File: config.mk
export PLATFORM = asap7
export DESIGN_NAME = cpu_sequencer_flat
export DESIGN_NICKNAME = d
export VERILOG_FILES = /design/src/rtl/cpu_sequencer_if.sv /design/src/rtl/cpu_sequencer.sv /design/src/flat_wrapper.sv
export SDC_FILE = /design/constraint.sdc
export NUM_CORES = 1
export LEC_CHECK = 0
export BUFFER_PORTS_ARGS = -buffer_cell BUFx2_ASAP7_75t_R
export CAP_MARGIN = 25
export CORE_ASPECT_RATIO = 0.9
export CORE_MARGIN = 1.2
export CORE_UTILIZATION = 41
export CORNER = BC
export CTS_CLUSTER_SIZE = 8
export DETAILED_ROUTE_END_ITERATION = 10
export HOLD_SLACK_MARGIN = 2.0
export PLACE_DENSITY = 0.79
export REMOVE_ABC_BUFFERS = 1
export SETUP_SLACK_MARGIN = 2.0
export SKIP_CTS_REPAIR_TIMING = 1
export SLEW_MARGIN = 20
export SYNTH_ARGS = -nofsm -noshare
export SYNTH_HDL_FRONTEND = slang
export SYNTH_SLANG_ARGS = --single-unit
File: constraint.sdc
# times in ps, capacitances in fF
create_clock -name clk -period 240 [get_ports clk]
set_clock_uncertainty 10 [all_clocks]
set_input_delay 0 -clock clk [delete_from_list [all_inputs] [get_ports clk]]
set_output_delay 0 -clock clk [all_outputs]
set_load 5 [all_outputs]
File: src/rtl/cpu_sequencer_if.sv
// Bus bundle between the VeriRISC run-control sequencer and its environment:
// run control, core memory strobes, loader port and the shared memory side.
interface cpu_sequencer_if #(
    parameter int AWIDTH = 5,
    parameter int DWIDTH = 8
);
    logic              run;
    logic              step;
    logic              halt;
    logic [AWIDTH-1:0] cpu_addr;
    logic [DWIDTH-1:0] cpu_wdata;
    logic              cpu_rd;
    logic              cpu_wr;
    logic              ld_req;
    logic              ld_we;
    logic [AWIDTH-1:0] ld_addr;
    logic [DWIDTH-1:0] ld_wdata;
    logic [2:0]        phase;
    logic              cpu_en;
    logic              ld_gnt;
    logic              halted;
    logic              busy;
    logic [AWIDTH-1:0] mem_addr;
    logic [DWIDTH-1:0] mem_wdata;
    logic              mem_rd;
    logic              mem_wr;

    modport master (
        output run, step, halt, cpu_addr, cpu_wdata, cpu_rd, cpu_wr,
               ld_req, ld_we, ld_addr, ld_wdata,
        input  phase, cpu_en, ld_gnt, halted, busy,
               mem_addr, mem_wdata, mem_rd, mem_wr
    );

    modport slave (
        input  run, step, halt, cpu_addr, cpu_wdata, cpu_rd, cpu_wr,
               ld_req, ld_we, ld_addr, ld_wdata,
        output phase, cpu_en, ld_gnt, halted, busy,
               mem_addr, mem_wdata, mem_rd, mem_wr
    );
endinterface

File: src/rtl/cpu_sequencer.sv
// Run-control sequencer for the VeriRISC core: instruction phase generation,
// run/step/halt control and loader access to the shared memory at boundaries.
module cpu_sequencer #(
    parameter int AWIDTH = 5,
    parameter int DWIDTH = 8
) (
    input  logic            clk,
    input  logic            rst_n,
    cpu_sequencer_if.slave  bus
);

    typedef enum logic [2:0] {
        ST_IDLE   = 3'd0,
        ST_RUN    = 3'd1,
        ST_STEP   = 3'd2,
        ST_HALTED = 3'd3,
        ST_LOAD   = 3'd4
    } state_t;

    state_t     state_r;
    state_t     state_s;
    logic [2:0] phase_r;
    logic [2:0] phase_s;
    logic       step_q_r;
    logic       halt_seen_r;
    logic       halt_seen_s;
    logic       exec_s;
    logic       boundary_s;
    logic       step_edge_s;
    logic       stop_s;

    assign exec_s      = (state_r == ST_RUN) || (state_r == ST_STEP);
    assign boundary_s  = exec_s && (phase_r == 3'd7);
    assign step_edge_s = bus.step & ~step_q_r;
    // halt may arrive in the boundary cycle itself, before halt_seen can latch it
    assign stop_s      = halt_seen_r | bus.halt;

    // Next-state, next-phase and halt-tracking decisions
    always_comb begin
        state_s     = state_r;
        phase_s     = 3'd0;
        halt_seen_s = 1'b0;
        case (state_r)
            ST_IDLE: begin
                if (bus.ld_req)       state_s = ST_LOAD;
                else if (bus.run)     state_s = ST_RUN;
                else if (step_edge_s) state_s = ST_STEP;
                else                  state_s = ST_IDLE;
            end
            ST_RUN: begin
                if (!boundary_s)      state_s = ST_RUN;
                else if (stop_s)      state_s = ST_HALTED;
                else if (bus.ld_req)  state_s = ST_LOAD;
                else if (!bus.run)    state_s = ST_IDLE;
                else                  state_s = ST_RUN;
            end
            ST_STEP: begin
                if (!boundary_s)      state_s = ST_STEP;
                else if (stop_s)      state_s = ST_HALTED;
                else                  state_s = ST_IDLE;
            end
            ST_HALTED: begin
                if (bus.ld_req)       state_s = ST_LOAD;
                else                  state_s = ST_HALTED;
            end
            ST_LOAD: begin
                if (!bus.ld_req)      state_s = ST_IDLE;
                else                  state_s = ST_LOAD;
            end
            default: state_s = ST_IDLE;
        endcase

        if (exec_s) phase_s = phase_r + 3'd1;
        else        phase_s = 3'd0;

        if ((state_s == ST_RUN) || (state_s == ST_STEP))
            halt_seen_s = halt_seen_r | (exec_s & bus.halt);
        else
            halt_seen_s = 1'b0;
    end

    // Control state registers
    always_ff @(posedge clk or negedge rst_n) begin
        if (!rst_n) begin
            state_r     <= ST_IDLE;
            phase_r     <= 3'd0;
            step_q_r    <= 1'b0;
            halt_seen_r <= 1'b0;
        end else begin
            state_r     <= state_s;
            phase_r     <= phase_s;
            step_q_r    <= bus.step;
            halt_seen_r <= halt_seen_s;
        end
    end

    assign bus.phase  = phase_r;
    assign bus.cpu_en = exec_s;
    assign bus.busy   = exec_s;
    assign bus.halted = (state_r == ST_HALTED);
    assign bus.ld_gnt = (state_r == ST_LOAD);

    // Shared memory mux; a core write is dropped when it collides with a read
    always_comb begin
        bus.mem_addr  = bus.cpu_addr;
        bus.mem_wdata = bus.cpu_wdata;
        bus.mem_rd    = 1'b0;
        bus.mem_wr    = 1'b0;
        if (state_r == ST_LOAD) begin
            bus.mem_addr  = bus.ld_addr;
            bus.mem_wdata = bus.ld_wdata;
            bus.mem_rd    = bus.ld_req & ~bus.ld_we;
            bus.mem_wr    = bus.ld_req & bus.ld_we;
        end else begin
            bus.mem_addr  = bus.cpu_addr;
            bus.mem_wdata = bus.cpu_wdata;
            bus.mem_rd    = bus.cpu_rd & exec_s;
            bus.mem_wr    = bus.cpu_wr & exec_s & ~bus.cpu_rd;
        end
    end

endmodule

File: src/flat_wrapper.sv
// flat-port wrapper written by rule: the top's interface ports become plain ports
module cpu_sequencer_flat 
#(
    parameter int AWIDTH = 5,
    parameter int DWIDTH = 8
)
  (clk, rst_n, bus_run, bus_step, bus_halt, bus_cpu_addr, bus_cpu_wdata, bus_cpu_rd, bus_cpu_wr, bus_ld_req, bus_ld_we, bus_ld_addr, bus_ld_wdata, bus_phase, bus_cpu_en, bus_ld_gnt, bus_halted, bus_busy, bus_mem_addr, bus_mem_wdata, bus_mem_rd, bus_mem_wr);
  cpu_sequencer_if #(.AWIDTH(AWIDTH), .DWIDTH(DWIDTH)) bus_i ();
  input  logic clk;
  input  logic rst_n;
  input wire logic [$bits(bus_i.run)-1:0] bus_run;
  input wire logic [$bits(bus_i.step)-1:0] bus_step;
  input wire logic [$bits(bus_i.halt)-1:0] bus_halt;
  input wire logic [$bits(bus_i.cpu_addr)-1:0] bus_cpu_addr;
  input wire logic [$bits(bus_i.cpu_wdata)-1:0] bus_cpu_wdata;
  input wire logic [$bits(bus_i.cpu_rd)-1:0] bus_cpu_rd;
  input wire logic [$bits(bus_i.cpu_wr)-1:0] bus_cpu_wr;
  input wire logic [$bits(bus_i.ld_req)-1:0] bus_ld_req;
  input wire logic [$bits(bus_i.ld_we)-1:0] bus_ld_we;
  input wire logic [$bits(bus_i.ld_addr)-1:0] bus_ld_addr;
  input wire logic [$bits(bus_i.ld_wdata)-1:0] bus_ld_wdata;
  output wire logic [$bits(bus_i.phase)-1:0] bus_phase;
  output wire logic [$bits(bus_i.cpu_en)-1:0] bus_cpu_en;
  output wire logic [$bits(bus_i.ld_gnt)-1:0] bus_ld_gnt;
  output wire logic [$bits(bus_i.halted)-1:0] bus_halted;
  output wire logic [$bits(bus_i.busy)-1:0] bus_busy;
  output wire logic [$bits(bus_i.mem_addr)-1:0] bus_mem_addr;
  output wire logic [$bits(bus_i.mem_wdata)-1:0] bus_mem_wdata;
  output wire logic [$bits(bus_i.mem_rd)-1:0] bus_mem_rd;
  output wire logic [$bits(bus_i.mem_wr)-1:0] bus_mem_wr;
  assign bus_i.run = bus_run;
  assign bus_i.step = bus_step;
  assign bus_i.halt = bus_halt;
  assign bus_i.cpu_addr = bus_cpu_addr;
  assign bus_i.cpu_wdata = bus_cpu_wdata;
  assign bus_i.cpu_rd = bus_cpu_rd;
  assign bus_i.cpu_wr = bus_cpu_wr;
  assign bus_i.ld_req = bus_ld_req;
  assign bus_i.ld_we = bus_ld_we;
  assign bus_i.ld_addr = bus_ld_addr;
  assign bus_i.ld_wdata = bus_ld_wdata;
  assign bus_phase = bus_i.phase;
  assign bus_cpu_en = bus_i.cpu_en;
  assign bus_ld_gnt = bus_i.ld_gnt;
  assign bus_halted = bus_i.halted;
  assign bus_busy = bus_i.busy;
  assign bus_mem_addr = bus_i.mem_addr;
  assign bus_mem_wdata = bus_i.mem_wdata;
  assign bus_mem_rd = bus_i.mem_rd;
  assign bus_mem_wr = bus_i.mem_wr;
  cpu_sequencer #(.AWIDTH(AWIDTH), .DWIDTH(DWIDTH)) u_core (.clk(clk), .rst_n(rst_n), .bus(bus_i));
endmodule
==> impl_metrics.env, run 1 <==
export IMPL_final_common_cell="BUFx2"
export IMPL_worst_setup_path_end_kind="output pin"
export IMPL_cts_root_buf="BUFx2"
export IMPL_power_density_nw_per_um2=25810
export IMPL_ir_drop_v=0.008412
export IMPL_grt_overflow=0
export IMPL_rows=16
export IMPL_clk_latency_ps=28
export IMPL_synth_distinct_cells=22
export IMPL_io_buffer_count=56
export IMPL_via_per_inst=5.872
export IMPL_hpwlAfterDp_um=248
export IMPL_total_power_w=0.0004158
export IMPL_finalSetupViolations=0
export IMPL_slowest_delay_ps=59
export IMPL_wl_m4_um=49
export IMPL_grt_use_total_pct=6.527
export IMPL_start_util_pct=44.93
export IMPL_rsz0062_at_grt="false"
export IMPL_clock_path_buffers=2
export IMPL_hold_path_class="in2async"
export IMPL_fin_cells=196
export IMPL_finalWirelength_um=308
export IMPL_die_y_um=7.075
export IMPL_slowest_stage="DFFASRHQNx1"
export IMPL_period_needed_ps=222.8
export IMPL_slew_viol_final=0
export IMPL_period_share_pct=92.85
export IMPL_place_gp_congestion=0.5122
export IMPL_grt_pass1_wl_um=455
export IMPL_dieArea_sq_um=53.73
export IMPL_layout_common_cells="72 x BUFx2, 19 x AND3x1, 19 x AO21x1"
export IMPL_place_inst=180
export IMPL_path_buf_inv=2
export IMPL_coreArea_sq_um=22.16
export IMPL_cts_tree="built"
export IMPL_crit_type="reg2out"
export IMPL_m2Wirelength_um=101
export IMPL_synth_seq_area_share_pct=30.45
export IMPL_cap_violations=0
export IMPL_avgSynthCellArea_sq_um=0.1106
export IMPL_initialDrtViolationCount=35
export IMPL_path_max_fanout=16
export IMPL_drtAntennaViolNets=0
export IMPL_required_ps=230
export IMPL_htree_levels=1
export IMPL_fill_cells=137
export IMPL_start_kind="flop"
export IMPL_io_pins=57
export IMPL_syn_instance_count=90
export IMPL_drt_pass1_iter_count=2
export IMPL_vias=1151
export IMPL_worst_pin_slew_ps=45.75
export IMPL_drive_gt1_share_pct=54.27
export IMPL_fmax_mhz=4488
export IMPL_p_leak_nw=8.684
export IMPL_grt_pass1_vias=1075
export IMPL_final_nets=201
export IMPL_antenna_cells=0
export IMPL_area_growth_pct=61.79
export IMPL_arrival_ps=213
export IMPL_syn_area_sq_um=9.958
export IMPL_cp_top_family="simple AND/OR/NAND/NOR gates"
export IMPL_ys_warnings_count=1
export IMPL_numCtsBuffers=3
export IMPL_dr_wl_m3_um=127
export IMPL_die_width_um=7.594
export IMPL_cts_sinks=8
export IMPL_drcViolationCount=0
export IMPL_max_slew_margin_pct=85.70
export IMPL_final_hold_violation_count=0
export IMPL_ys_seq_elements=8
export IMPL_status="finished, final reports clean"
export IMPL_final_util_pct=72.70
export IMPL_worstPathCellList="AND2x2, NAND2x1, INVx1, AO33x2, BUFx2"
export IMPL_grt_max_degree=17
export IMPL_clkTransAtPathRegs_ps=12
export IMPL_wl_per_cell_um=1.571
export IMPL_fin_setup_tns_ps=0
==> worst paths after layout <==
| check | slack, ps | start | cells past startpoint | end |
|---|---|---|---|---|
| worst max-delay path | 17 | u_core.state_r[1] | 5 | bus_mem_wr |
| worst min-delay path | 5 | rst_n | 5 | u_core.halt_seen_r |
| worst max register to register | 48 | u_core.bus.phase[0] | 5 | u_core.halt_seen_r |
| worst min register to register | 44 | u_core.bus.phase[0] | 1 | u_core.bus.phase[0] |
| max in group asynchronous | 203 | rst_n | 5 | u_core.state_r[1] |
| min in group clk | 9 | bus_run | 4 | u_core.state_r[0] |
==> worst reg2reg max path: cells and delay by family, from the launching register on <==
kind               cells  stage delay [ps]
AOI/OAI and AO/OA      3               70
DFF                    1               50
and+or+nand+nor        2               59
==> per-stage QoR <==
stage               cell area (sq um)  setup slack [ps]  hold slack, ps
floorplan                       9.754             15.25          -26.90
global placement                14.94             52.59          -7.809
detailed placement              14.94             50.55          -7.748
CTS                             15.16             19.01          -41.40
global route                    16.11             12.72           6.041
finish                          16.11             17.17           4.607
==> cell usage after synthesis <==
cell / n / area [sq um]
AO32x1: 2 / 0.2333
OAI21x1: 1 / 0.1166
AOI211x1: 1 / 0.1750
DFFASRHQNx1: 8 / 3.033
AO222x2: 1 / 0.1750
TIEHIx1: 1 / 0.04374
XOR2x2: 1 / 0.1604
INVx2: 1 / 0.05832
INVx1: 13 / 0.5686
AND2x2: 5 / 0.4374
OR2x2: 2 / 0.1750
BUFx2: 7 / 0.5103
AND3x2: 1 / 0.1021
OA211x2: 1 / 0.1166
OR3x2: 1 / 0.1021
AO21x1: 19 / 1.662
OR3x1: 2 / 0.1750
OA21x2: 1 / 0.1021
AOI21x1: 1 / 0.1166
NAND2x1: 1 / 0.08748
AND3x1: 19 / 1.662
AO33x2: 1 / 0.1458
==> where the power goes <==
group          internal, W   total, W  switching, W
Combinational     0.000131   0.000310      0.000179
Sequential       0.0000532  0.0000709     0.0000177
Clock            0.0000168  0.0000343     0.0000176
Total             0.000201   0.000416      0.000214
==> state kept, by name, indices dropped and copies added (netlist names) <==
signal and count:
u_core.state_r 3, u_core.step_q_r 1, u_core.halt_seen_r 1, u_core.bus.phase 3
==> layer usage <==
layer,vias to the layer above,share of wire (%),track usage (%)
M5,0,9.4,4.928
M6,0,0,0
M4,29,16,5.267
M3,107,41,10.61
M1,451,-,-
M2,564,33,12.05
M7,-,0,0
==> area by class of cell <==
cell class	instances	area, sq um	share of cell area (%)
Tie cell	8	0.3499	2.172
Inverter	14	0.6269	3.891
Clock buffer	3	0.2187	1.357
Sequential cell	8	3.033	18.82
Timing Repair Buffer	71	5.205	32.31
Multi-Input combinational cell	60	5.745	35.66
Tap cell	32	0.9331	5.792
==> cell families after synthesis <==
kind of cell | synth area share (%)
other | 0.4392
DFF | 30.45
AOI/OAI and AO/OA | 28.55
xor gates and xnor gates | 1.611
and+or+nand+nor | 27.53
buffers and inverters | 11.42
Power figures use the tool's default switching activity.
==> run 2: changes to the inputs <==
==> constraint.sdc (replaced) <==
# times in ps, capacitances in fF
create_clock -name clk -period 245 [get_ports clk]
set_clock_uncertainty 10 [all_clocks]
set_input_delay 0 -clock clk [delete_from_list [all_inputs] [get_ports clk]]
set_output_delay 0 -clock clk [all_outputs]
set_load 5 [all_outputs]
==> impl_metrics.env, run 2 (synthesis results as in run 1) <==
export IMPL_dr_wl_m3_um=129
export IMPL_wl_m4_um=47
export IMPL_fin_setup_tns_ps=0
export IMPL_drive_gt1_share_pct=54.55
export IMPL_antenna_cells=0
export IMPL_arrival_ps=208
export IMPL_highest_layer="M5"
export IMPL_ir_drop_v=0.008076
export IMPL_p_leak_nw=8.729
export IMPL_drtAntennaViolNets=0
export IMPL_via_per_inst=5.660
export IMPL_period_needed_ps=218.2
export IMPL_start_kind="flop"
export IMPL_drt_pass1_iter_count=2
export IMPL_fmax_mhz=4583
export IMPL_htree_levels=1
export IMPL_final_hold_violation_count=0
export IMPL_grt_use_total_pct=6.434
export IMPL_dieArea_sq_um=53.73
export IMPL_io_buffer_count=56
export IMPL_numCtsBuffers=3
export IMPL_hold_path_class="in2async"
export IMPL_required_ps=235
export IMPL_grt_pass1_vias=1033
export IMPL_rsz0062_at_grt="false"
export IMPL_cap_violations=0
export IMPL_period_share_pct=89.06
export IMPL_cts_root_buf="BUFx2"
export IMPL_cts_sinks=8
export IMPL_clock_path_buffers=2
export IMPL_hpwlAfterDp_um=243.1
export IMPL_max_slew_margin_pct=85.50
export IMPL_hold_slack_ps=4.560
export IMPL_status="finished, final reports clean"
export IMPL_vias=1115
export IMPL_rows=16
export IMPL_crit_type="reg2out"
export IMPL_initialDrtViolationCount=10
export IMPL_clkTransAtPathRegs_ps=12
export IMPL_power_density_nw_per_um2=25230
export IMPL_grt_overflow=0
export IMPL_die_width_um=7.594
export IMPL_drcViolationCount=0
export IMPL_total_power_w=0.0004084
export IMPL_clk_latency_ps=28
export IMPL_finalSetupViolations=0
export IMPL_place_inst=180
export IMPL_worst_slack_ps=26.80
export IMPL_coreArea_sq_um=22.16
export IMPL_die_y_um=7.075
export IMPL_slew_viol_final=0
export IMPL_area_growth_pct=62.52
export IMPL_worst_setup_path_end_kind="output pin"
export IMPL_io_pins=57
export IMPL_m2Wirelength_um=94
export IMPL_grt_pass1_wl_um=445
export IMPL_final_common_cell="BUFx2"
export IMPL_dpl_worst_slack_ps=55.53
export IMPL_start_util_pct=44.93
export IMPL_cts_tree="built"
export IMPL_worst_pin_slew_ps=46.38
export IMPL_place_gp_congestion=0.5046
export IMPL_final_nets=202
export IMPL_finalWirelength_um=298
export IMPL_fin_cells=197
export IMPL_path_max_fanout=16
export IMPL_grt_max_degree=17
export IMPL_wl_per_cell_um=1.513
export IMPL_layout_common_cells="73 x BUFx2, 19 x AND3x1, 19 x AO21x1"
## run 2: cell count changes in the layout (fill, tap and decap cells not counted)
cell	previous run	this run
BUFx2	72	73
## run 2: final cells by class
class	instances	area, sq um
Sequential cell	8	3.033
Tie cell	8	0.3499
Tap cell	32	0.9331
Fill cell	126	5.978
Multi-Input combinational cell	60	5.745
Inverter	14	0.6269
Clock buffer	3	0.2187
Timing Repair Buffer	72	5.278
## run 2: worst max-delay path: stages, from the launching register on
cell and delay [ps]:
DFFASRHQNx1 59, AND2x2 39, NAND2x1 17, INVx1 11, AO33x2 31, BUFx2 20
## run 2: per-layer routing
layer / vias to the layer above / GRT usage (%)
M1: 453 / -
M2: 550 / 12.06
M3: 82 / 10.61
M4: 30 / 5.115
M5: 0 / 4.531
M6: 0 / 0
M7: - / 0
## run 2: through the flow
stage | cell area [sq um] | utilization [%]
final | 16.18 | 73.03
after global routing | 16.18 | 73.03
after CTS | 15.16 | 68.42
after detailed placement | 14.94 | 67.43
after global placement | 14.94 | 67.43
after floorplan | 9.754 | -
## run 2: worst paths after layout
kind | startpoint | to | slack (ps) | cells after the start
max | u_core.state_r[1] | bus_mem_wr | 27 | 5
min | rst_n | u_core.state_r[0] | 5 | 5
max reg2reg | u_core.bus.phase[0] | u_core.halt_seen_r | 54 | 5
min reg2reg | u_core.bus.phase[0] | u_core.bus.phase[0] | 44 | 1
max in group asynchronous | rst_n | u_core.bus.phase[0] | 208 | 5
min in group clk | bus_step | u_core.step_q_r | 11 | 5
## run 2: power by group
| group | total, W | switching, W | internal, W |
|---|---|---|---|
| sequential | 0.0000696 | 0.0000175 | 0.0000521 |
| clock | 0.0000339 | 0.0000175 | 0.0000164 |
| combinational | 0.000305 | 0.000174 | 0.000131 |
==> run 3: changes to the inputs <==
--- a/config.mk
+++ b/config.mk
@@ -7,8 +7,7 @@
 export LEC_CHECK = 0
 export BUFFER_PORTS_ARGS = -buffer_cell BUFx2_ASAP7_75t_R
 export CAP_MARGIN = 25
-export CORE_ASPECT_RATIO = 0.9
-export CORE_MARGIN = 1.2
+export CORE_ASPECT_RATIO = 0.8
 export CORE_UTILIZATION = 41
 export CORNER = BC
 export CTS_CLUSTER_SIZE = 8
==> impl_metrics.env, run 3 (synthesis results as in run 1) <==
export IMPL_period_needed_ps=218.5
export IMPL_period_share_pct=89.17
export IMPL_arrival_ps=208
export IMPL_required_ps=235
export IMPL_wl_per_cell_um=1.467
export IMPL_cts_sinks=8
export IMPL_fill_cells=136
export IMPL_io_pins=57
export IMPL_path_max_fanout=16
export IMPL_path_buf_inv=2
export IMPL_slowest_delay_ps=59
export IMPL_place_gp_congestion=0.5453
export IMPL_hpwlAfterDp_um=233.4
export IMPL_ir_drop_v=0.009493
export IMPL_cp_top_family="flip-flops"
export IMPL_slew_viol_final=0
export IMPL_fin_setup_tns_ps=0
export IMPL_area_growth_pct=61.06
export IMPL_numCtsBuffers=3
export IMPL_worst_setup_path_end_kind="output pin"
export IMPL_clock_path_buffers=2
export IMPL_htree_levels=1
export IMPL_fin_cells=195
export IMPL_layout_common_cells="71 x BUFx2, 19 x AND3x1, 19 x AO21x1"
export IMPL_final_util_pct=68.07
export IMPL_cap_violations=0
export IMPL_via_per_inst=5.697
export IMPL_slowest_stage="DFFASRHQNx1"
export IMPL_grt_overflow=0
export IMPL_power_density_nw_per_um2=25110
export IMPL_crit_type="reg2out"
export IMPL_worst_pin_slew_ps=48.28
export IMPL_finalSetupViolations=0
export IMPL_start_kind="flop"
export IMPL_coreArea_sq_um=23.56
export IMPL_grt_max_degree=17
export IMPL_clkTransAtPathRegs_ps=11
export IMPL_cts_root_buf="BUFx2"
export IMPL_initialDrtViolationCount=44
export IMPL_status="finished, final reports clean"
export IMPL_regArea_sq_um=3.033
export IMPL_antenna_cells=0
export IMPL_vias=1111
export IMPL_die_width_um=7.510
export IMPL_dieArea_sq_um=48.12
export IMPL_grt_use_total_pct=6.706
export IMPL_io_buffer_count=56
export IMPL_hold_path_class="in2reg"
export IMPL_rsz0062_at_grt="false"
export IMPL_final_nets=200
export IMPL_total_power_w=0.0004027
export IMPL_start_util_pct=42.26
export IMPL_final_common_cell="BUFx2"
export IMPL_drive_gt1_share_pct=53.99
export IMPL_grt_pass1_wl_um=430
export IMPL_drcViolationCount=0
export IMPL_drtAntennaViolNets=0
export IMPL_rows=16
export IMPL_multiInputGateArea_sq_um=5.745
export IMPL_worstPathCellList="AND2x2, NAND2x1, INVx1, AO33x2, BUFx2"
export IMPL_p_leak_nw=8.642
export IMPL_final_hold_violation_count=0
export IMPL_drt_pass1_iter_count=2
export IMPL_grt_pass1_vias=1019
export IMPL_fmax_mhz=4577
export IMPL_finalWirelength_um=286
export IMPL_place_inst=180
export IMPL_die_y_um=6.408
export IMPL_max_slew_margin_pct=84.91
export IMPL_clk_latency_ps=27
export IMPL_cts_tree="built"
run 3: cell count changes in the layout (fill, tap and decap cells not counted):
cell,previous run,this run
BUFx2,73,71
run 3: where the power goes:
group          internal [W]  switching (W)   total, W
logic              0.000127       0.000173   0.000300
registers         0.0000521      0.0000176  0.0000697
clock network     0.0000164      0.0000169  0.0000333
run 3: per-layer routing:
metal / vias to the layer above / wire length [um] / GRT usage, %
M6: 0 / 0 / 0
M4: 32 / 43 / 4.034
M5: 0 / 28 / 4.885
M3: 87 / 120 / 11.21
M1: 449 / - / -
M7: - / 0 / 0
M2: 543 / 94 / 13.39
run 3: metrics by stage:
stage / hold slack (ps) / area, sq um / setup WS [ps]
after floorplan: -26.90 / 9.754 / 20.25
after global placement: -7.664 / 14.94 / 58.28
after detailed placement: -7.690 / 14.94 / 55.46
after CTS: -41.17 / 15.16 / 28.71
after global routing: 2.590 / 16.04 / 21.34
final: 2.429 / 16.04 / 26.53
run 3: final timing paths:
| check | start | slack, ps | to | cells after the start |
|---|---|---|---|---|
| setup reg to reg | u_core.bus.phase[0] | 54 | u_core.halt_seen_r | 5 |
| setup / recovery | u_core.state_r[1] | 27 | bus_mem_wr | 5 |
| min in group asynchronous | rst_n | 4 | u_core.bus.phase[2] | 5 |
| hold reg to reg | u_core.bus.phase[0] | 44 | u_core.bus.phase[0] | 1 |
| max in group asynchronous | rst_n | 208 | u_core.state_r[2] | 5 |
| hold / removal | bus_ld_req | 2 | u_core.state_r[2] | 4 |
run 3: final cells by class:
| type | instances | area share, % |
|---|---|---|
| flip-flops and latches | 8 | 18.91 |
| clock buffers | 3 | 1.364 |
| well taps | 32 | 5.818 |
| inverters | 14 | 3.909 |
| multi-input cells | 60 | 35.82 |
| tie cells | 8 | 2.182 |
| repair buffers | 70 | 32.00 |
run 3: worst reg2reg max path: cells and delay by family (launching register included):
family / cells / stage delay [ps]
AOI/OAI and AO/OA: 3 / 70
DFF: 1 / 50
and+or+nand+nor: 2 / 58
